$ cat src/rtl/shift_right_seq_if.sv
// ============================================================================
// shift_right_seq_if : start/busy/done handshake bundle for shift_right_seq
// Revision: 1.0
// ============================================================================
`default_nettype none

interface shift_right_seq_if #(
  parameter int SIZE    = 32,
  parameter int SHAMT_W = 5
);
  logic               start;
  logic [SIZE-1:0]    a;
  logic [SHAMT_W-1:0] shamt;
  logic               arith;
  logic               busy;
  logic               done;
  logic [SIZE-1:0]    out;

  modport master (
    output start, a, shamt, arith,
    input  busy, done, out
  );

  modport slave (
    input  start, a, shamt, arith,
    output busy, done, out
  );
endinterface

`default_nettype wire

$ cat src/rtl/shift_right_seq.sv
// ============================================================================
// shift_right_seq : multi-cycle logical/arithmetic right shifter, STEP bits/clk
// Revision: 1.0
// ============================================================================
`default_nettype none

module shift_right_seq #(
  parameter int SIZE    = 32,
  parameter int SHAMT_W = 5,
  parameter int STEP    = 4
) (
  input  wire               clk,
  input  wire               rst_n,
  shift_right_seq_if.slave  bus
);

  localparam logic [1:0] c_IDLE  = 2'd0;
  localparam logic [1:0] c_SHIFT = 2'd1;
  localparam logic [1:0] c_DONE  = 2'd2;

  // One bit wider than cnt so STEP == 2^SHAMT_W stays representable.
  localparam logic [SHAMT_W:0] c_STEP = (SHAMT_W + 1)'(STEP);

  logic [1:0]         state_q, state_d;
  logic [SIZE-1:0]    wr_q;
  logic [SHAMT_W-1:0] cnt_q;
  logic               fill_q;
  logic [SIZE-1:0]    out_q;
  logic               busy_d, done_d;

  logic [SHAMT_W-1:0] w_k;
  logic [SHAMT_W-1:0] w_cnt_next;
  logic [SIZE-1:0]    w_fill_mask;
  logic [SIZE-1:0]    w_wr_shifted;

  // k never exceeds cnt, so the final partial step lands exactly on zero.
  assign w_k          = ({1'b0, cnt_q} < c_STEP) ? cnt_q : c_STEP[SHAMT_W-1:0];
  assign w_cnt_next   = cnt_q - w_k;
  assign w_fill_mask  = ~({SIZE{1'b1}} >> w_k);
  assign w_wr_shifted = (wr_q >> w_k) | (fill_q ? w_fill_mask : {SIZE{1'b0}});

  always_ff @(posedge clk) begin
    if (!rst_n) begin
      state_q <= c_IDLE;
    end else begin
      state_q <= state_d;
    end
  end

  always_comb begin
    state_d = state_q;
    case (state_q)
      c_IDLE:  if (bus.start) state_d = (bus.shamt == '0) ? c_DONE : c_SHIFT;
      c_SHIFT: if (w_cnt_next == '0) state_d = c_DONE;
      c_DONE:  state_d = c_IDLE;
      default: state_d = c_IDLE;
    endcase
  end

  always_comb begin
    busy_d = (state_q == c_SHIFT) || (state_q == c_DONE);
    done_d = (state_q == c_DONE);
  end

  always_ff @(posedge clk) begin
    if (!rst_n) begin
      wr_q   <= '0;
      cnt_q  <= '0;
      fill_q <= 1'b0;
      out_q  <= '0;
    end else begin
      case (state_q)
        c_IDLE: begin
          if (bus.start) begin
            wr_q   <= bus.a;
            cnt_q  <= bus.shamt;
            fill_q <= bus.arith & bus.a[SIZE-1];
            if (bus.shamt == '0) out_q <= bus.a;
          end
        end
        c_SHIFT: begin
          wr_q  <= w_wr_shifted;
          cnt_q <= w_cnt_next;
          if (w_cnt_next == '0) out_q <= w_wr_shifted;
        end
        default: ;
      endcase
    end
  end

  assign bus.busy = busy_d;
  assign bus.done = done_d;
  assign bus.out  = out_q;

endmodule

`default_nettype wire

$ cat src/flat_wrapper.sv
// flat-port wrapper written by rule: the top's interface ports become plain ports
module shift_right_seq_flat 
#(
  parameter int SIZE    = 32,
  parameter int SHAMT_W = 5,
  parameter int STEP    = 4
)
  (clk, rst_n, bus_start, bus_a, bus_shamt, bus_arith, bus_busy, bus_done, bus_out);
  shift_right_seq_if #(.SIZE(SIZE), .SHAMT_W(SHAMT_W)) bus_i ();
  input  wire clk;
  input  wire rst_n;
  input wire logic [$bits(bus_i.start)-1:0] bus_start;
  input wire logic [$bits(bus_i.a)-1:0] bus_a;
  input wire logic [$bits(bus_i.shamt)-1:0] bus_shamt;
  input wire logic [$bits(bus_i.arith)-1:0] bus_arith;
  output wire logic [$bits(bus_i.busy)-1:0] bus_busy;
  output wire logic [$bits(bus_i.done)-1:0] bus_done;
  output wire logic [$bits(bus_i.out)-1:0] bus_out;
  assign bus_i.start = bus_start;
  assign bus_i.a = bus_a;
  assign bus_i.shamt = bus_shamt;
  assign bus_i.arith = bus_arith;
  assign bus_busy = bus_i.busy;
  assign bus_done = bus_i.done;
  assign bus_out = bus_i.out;
  shift_right_seq #(.SIZE(SIZE), .SHAMT_W(SHAMT_W), .STEP(STEP)) u_core (.clk(clk), .rst_n(rst_n), .bus(bus_i));
endmodule
$ cat config.mk
export PLATFORM = asap7
export DESIGN_NAME = shift_right_seq_flat
export DESIGN_NICKNAME = d
export VERILOG_FILES = /design/src/rtl/shift_right_seq_if.sv /design/src/rtl/shift_right_seq.sv /design/src/flat_wrapper.sv
export SDC_FILE = /design/constraint.sdc
export NUM_CORES = 1
export LEC_CHECK = 0
export ABC_CLOCK_PERIOD_IN_PS = 395
export BUFFER_PORTS_ARGS = -buffer_cell BUFx2_ASAP7_75t_R
export CORE_MARGIN = 3
export CORE_UTILIZATION = 60
export CORNER = TC
export CTS_CLUSTER_SIZE = 14
export DETAILED_ROUTE_END_ITERATION = 8
export GPL_TIMING_DRIVEN = 0
export PLACE_DENSITY_LB_ADDON = 0.12
export SYNTH_ARGS = -nofsm -noshare
export SYNTH_HDL_FRONTEND = slang
export SYNTH_SLANG_ARGS = --single-unit
$ cat constraint.sdc
# times in ps, capacitances in fF
create_clock -name clk -period 395 [get_ports clk]
set_input_delay 59.25 -clock clk [delete_from_list [all_inputs] [get_ports clk]]
set_output_delay 59.25 -clock clk [all_outputs]
set_load 1 [all_outputs]
Word level (Yosys, flattened, before mapping)
Index checks and enable logic that the tools add are counted.

Divide/modulo/power cells: 0. Eq/ne operators: 5. Order comparisons: 1. Add/sub/neg operators: 1. Bitwise gates (word level): 3. Shift-type cells: 2. Multiplexer cells: 14. Reduce and logical (&&, ||, !) cells: 9. Multipliers: 0.

Operators by type and width (count): two-way mux 32 bit (5); case mux 32 bit (2 select lines) (2); inverter 32 bit (1); bitwise OR 32 bit (1); >> shifter 32 x 5 -> 32 bit (1); >> shifter 32 x 5 -> 32 bit, first input constant (1); zero test 5 bit (2); two-way mux 5 bit (2); case mux 5 bit (2 select lines) (1); two-way mux 2 bit (3); AND reduction 2 bit (3); < comparator 5 x 3 -> 1 bit, second input constant (1); subtractor 5 bit (1); inequality test 2 x 1 -> 1 bit, second input constant (2); case mux 2 bit (2 select lines) (1); AND reduction 4 bit (1); equality test 2 x 1 -> 1 bit, second input constant (1); equality test 2 bit, second input constant (1); zero test 2 bit (1); inequality test 2 bit, second input constant (1); nonzero test 2 bit (1); bitwise AND 1 bit (1); logical OR 1 bit (1).

Logic and storage cells: 40. Register bits: 72. Memories kept: 0. Latch bits: 0. ROM bits: 0. RAM bits: 0.

Depth between registers and ports, before layout
Depth after elaboration: 8. Mapped depth: 8. Mapped depth without buffers: 5.

Worst setup path after synthesis
Ideal clock, no wire load.

Kind: register to register. From: reg u_core.cnt_q[3]. To: reg u_core.wr_q[5]. Clock period less this slack: 254.9 ps. Stages on the path, launching flop included: 9. Setup time: 18.5 ps. Arrival: 236.3 ps. Setup slack: 140.1 ps. Cell sequence: DFFHQNx1 BUFx6f NAND2x2 OR3x1 BUFx3 BUFx4f AO211x2 AOI22x1 AO22x2.

Cells in the longest elaborated chain, start to end: 7.

Ends and longest elaborated chain: start, declared (RTL line shift_right_seq.sv:26) `logic [SHAMT_W-1:0] cnt_q;`; start signal, assigned (RTL line shift_right_seq.sv:76) `cnt_q <= bus.shamt;`; start signal, assigned (RTL line shift_right_seq.sv:83) `cnt_q <= w_cnt_next;`; < comparator 5 x 3 -> 1 bit (RTL line shift_right_seq.sv:37) `assign w_k = ({1'b0, cnt_q} < c_STEP) ? cnt_q : c_STEP[SHAMT_W-1:0];`; two-way mux 5 bit * (RTL line shift_right_seq.sv:37); >> shifter 32 x 5 -> 32 bit (RTL line shift_right_seq.sv:39) `assign w_fill_mask = ~({SIZE{1'b1}} >> w_k);`; inverter 32 bit (RTL line shift_right_seq.sv:39); two-way mux 32 bit (RTL line shift_right_seq.sv:40) `assign w_wr_shifted = (wr_q >> w_k) | (fill_q ? w_fill_mask : {SIZE{1'b0}});`; bitwise OR 32 bit * (RTL line shift_right_seq.sv:40); case mux 32 bit (2 select lines) * (RTL line shift_right_seq.sv:72) `case (state_q)`; end signal, assigned (RTL line shift_right_seq.sv:75) `wr_q <= bus.a;`; end signal, assigned (RTL line shift_right_seq.sv:82) `wr_q <= w_wr_shifted;`; end, declared (RTL line shift_right_seq.sv:25) `logic [SIZE-1:0] wr_q;`.

Every way passes the cells marked *; elsewhere a longest branch is shown, timed or not. A chain may end at the register's enable or synchronous reset.

Worst setup path in the final report
From: reg u_core.state_q[0]. To: out bus_busy.

Cells in the longest elaborated chain, start to end: 2.

Ends and longest elaborated chain: start, declared (RTL line shift_right_seq.sv:24) `logic [1:0] state_q, state_d;`; start signal, assigned (RTL line shift_right_seq.sv:44) `state_q <= c_IDLE;`; start signal, assigned (RTL line shift_right_seq.sv:46) `state_q <= state_d;`; equality test 2 x 1 -> 1 bit / equality test 2 bit (equally long branches) (RTL line shift_right_seq.sv:61) `busy_d = (state_q == c_SHIFT) || (state_q == c_DONE);`; logical OR 1 bit * (RTL line shift_right_seq.sv:61); end, declared (RTL line flat_wrapper.sv:16) `output wire logic [$bits(bus_i.busy)-1:0] bus_busy;`.

Marked as above.

==> flow_metrics.env <==
export IMPL_status="completed"
export IMPL_die_area_sq_um=275
export IMPL_hp_start="bus_a[1]"
export IMPL_dr_pass1_iters=4
export IMPL_worst_setup_path_end_kind="primary output"
export IMPL_start_util=0.623
export IMPL_min_period_over_period=0.956
export IMPL_seq_area_frac_synth=0.312
export IMPL_cts_tree="done"
export IMPL_finalCriticalPeriod_ps=378
export IMPL_syn_instance_count=565
export IMPL_layout_drive_gt1_share=0.344
export IMPL_dr_wl_m4_um=271
export IMPL_clk_pin_slew_ps=35
export IMPL_p_per_area_nw_per_um2=7960
export IMPL_final_max_slew_viol_count=0
export IMPL_synth_top_area_frac=0.312
export IMPL_dp_hpwl_um=1450
export IMPL_drt_total_wl_um=1850
export IMPL_num_vias=6145
export IMPL_r2r_end="u_core.bus.out[4]"
export IMPL_skew_ps=6.29
export IMPL_die_w_um=16.6
export IMPL_via_per_inst=8.41
export IMPL_top_layer_used="M6"
export IMPL_grt_max_degree=12
export IMPL_worst_slew_pin_slew_ps=63.4
export IMPL_grt_pass1_wl_um=2860
export IMPL_fmaxAchievable_mhz=2650
export IMPL_ant_nets=0
export IMPL_total_power_mw=0.607
export IMPL_relSlewSlack=0.802
export IMPL_ctsResizeCount=0
export IMPL_drt_iter0_markers=207
export IMPL_synth_cell_types=33
export IMPL_rsz0062_at_grt="no"
export IMPL_drv_cap=0
export IMPL_htreeDepth=3
export IMPL_setup_viol=0
export IMPL_nNetsFinal=691
export IMPL_nFillCells=602
export IMPL_p_leak_nw=65.9
export IMPL_syn_to_final_growth_pct=13.4
export IMPL_required_ps=336
export IMPL_m3_length_um=885
export IMPL_coreArea_sq_um=108
export IMPL_avgRoutedWirePerCell_um=2.53
export IMPL_ys_ff_latch=72
export IMPL_m2Wirelength_um=610
export IMPL_clock_sinks=72
export IMPL_synth_top_cell_by_area="DFFHQNx1"
export IMPL_port_buffers=74
export IMPL_cp_max_fo=10
export IMPL_synth_avg_cell_area_sq_um=0.119
export IMPL_grt_pass1_vias=5534
export IMPL_cts_buffer_depth=2
export IMPL_r2r_slack_ps=112
export IMPL_r2r_start="u_core.cnt_q[3]"
export IMPL_reg2reg_depth=7
export IMPL_cts_setup_buffers=0
export IMPL_async_flop_share=0
export IMPL_numCtsBuffers=9
export IMPL_place_area_sq_um=74.9
export IMPL_arrival_ps=319
export IMPL_synth_common_cells="DFFHQNx1 (72), INVx1 (72), AND4x1 (54), AO21x1 (54), AO32x1 (53)"
export IMPL_start_kind="flop"
export IMPL_overflow=0
export IMPL_hold_violations=0
export IMPL_gp_congestion=0.615
export IMPL_hold_end="u_core.wr_q[1]"
export IMPL_die_h_um=16.6
export IMPL_min_path_type="input pin to flop"
export IMPL_track_usage=0.0784
export IMPL_drc=0
export IMPL_finalSetupTns_ps=0
export IMPL_synthFlopType="DFFHQNx1"
export IMPL_insertion_delay_ps=67
export IMPL_final_area_sq_um=76.3
export IMPL_clock_tree_root_cell="BUFx2"
export IMPL_syn_area_sq_um=67.3
export IMPL_yosys_warnings=1
export IMPL_crit_type="flop to primary output"
export IMPL_diodes=0
export IMPL_hold_depth=3
export IMPL_io_pins=75
export IMPL_syn_nets=606
export IMPL_rows=38
export IMPL_cts_hold_fix_buffers=0
export IMPL_synth_area_leaders="DFFHQNx1 (31%), AO32x1 (9.2%), AND4x1 (8.2%), AO21x1 (7.0%), BUFx2 (5.2%)"
export IMPL_peakVddDrop_mv=4.16
-- sequential cells by signal (all words and copies together) (netlist names) --
register        flops
u_core.bus.out     32
u_core.wr_q        32
u_core.cnt_q        5
u_core.state_q      2
u_core.fill_q       1
-- worst max-delay path, cell delays in order, from the launching register on --
cell and delay (ps):
DFFHQNx1 69, INVx2 32, BUFx2 40, BUFx2 42
NOR2x1 19, OR2x2 26, BUFx2 20
-- final cells by class --
cell class	instances	area [sq um]	area share
clock inverter	1	0.0729	0.000955
multi-input combinational	355	37.8	0.496
inverter	73	3.21	0.0420
timing repair buffer	74	5.39	0.0707
tap	76	2.22	0.0290
buffer	65	5.25	0.0688
sequential	72	21.0	0.275
clock buffer	15	1.36	0.0178
-- worst max-delay path by stage --
stage | start | end
6_report | u_core.state_q[0] | bus_busy
5_1_grt | u_core.state_q[0] | bus_busy
4_1_cts | u_core.state_q[0] | bus_busy
3_5_place_dp | u_core.state_q[0] | bus_busy
3_3_place_gp | u_core.state_q[0] | bus_busy
2_1_floorplan | u_core.cnt_q[3] | u_core.wr_q[5]
-- cells by family after synthesis --
logic type | synth area share
flops | 0.312
buf+inv | 0.126
simple gates | 0.259
compound gates | 0.304
-- report_power, final --
part	total, mW	switching [mW]	internal (mW)	leakage [nW]
sequential	0.265	0.0212	0.243	16.1
combinational	0.217	0.122	0.0945	48.3
clock	0.126	0.0749	0.0511	1.51
total	0.607	0.218	0.389	65.9
-- placed cells by master, fill, tap and decap left out, types with 10 or more instances in the layout --
cell type and instances:
OR4x1 28, OR2x2 25, DFFHQNx1 72, OAI21x1 28, BUFx3 11, BUFx2 131, AO21x1 54, OA211x2 11
OR5x1 25, AND2x2 10, INVx1 72, AO32x1 53, AND3x1 10, AND4x1 54
-- per-layer routing --
| layer | GRT usage | up-vias |
|---|---|---|
| M5 | 0.0264 | 4 |
| M4 | 0.0341 | 81 |
| M2 | 0.163 | 3207 |
| M7 | 0 | - |
| M6 | 0 | 0 |
| M1 | - | 2310 |
| M3 | 0.156 | 543 |
-- per-stage QoR --
step | setup slack, ps | instances | hold slack [ps] | utilization
floorplan | 140 | 565 | 50.5 | -
global placement | 104 | 715 | 51.9 | 0.693
detailed placement | 99.7 | 715 | 56.0 | 0.693
CTS | 19.8 | 731 | 12.3 | 0.707
global route | 4.40 | 731 | 9.99 | 0.707
finish | 17.2 | 731 | 15.1 | 0.707
No activity file was read; power rests on OpenSTA's default activity.
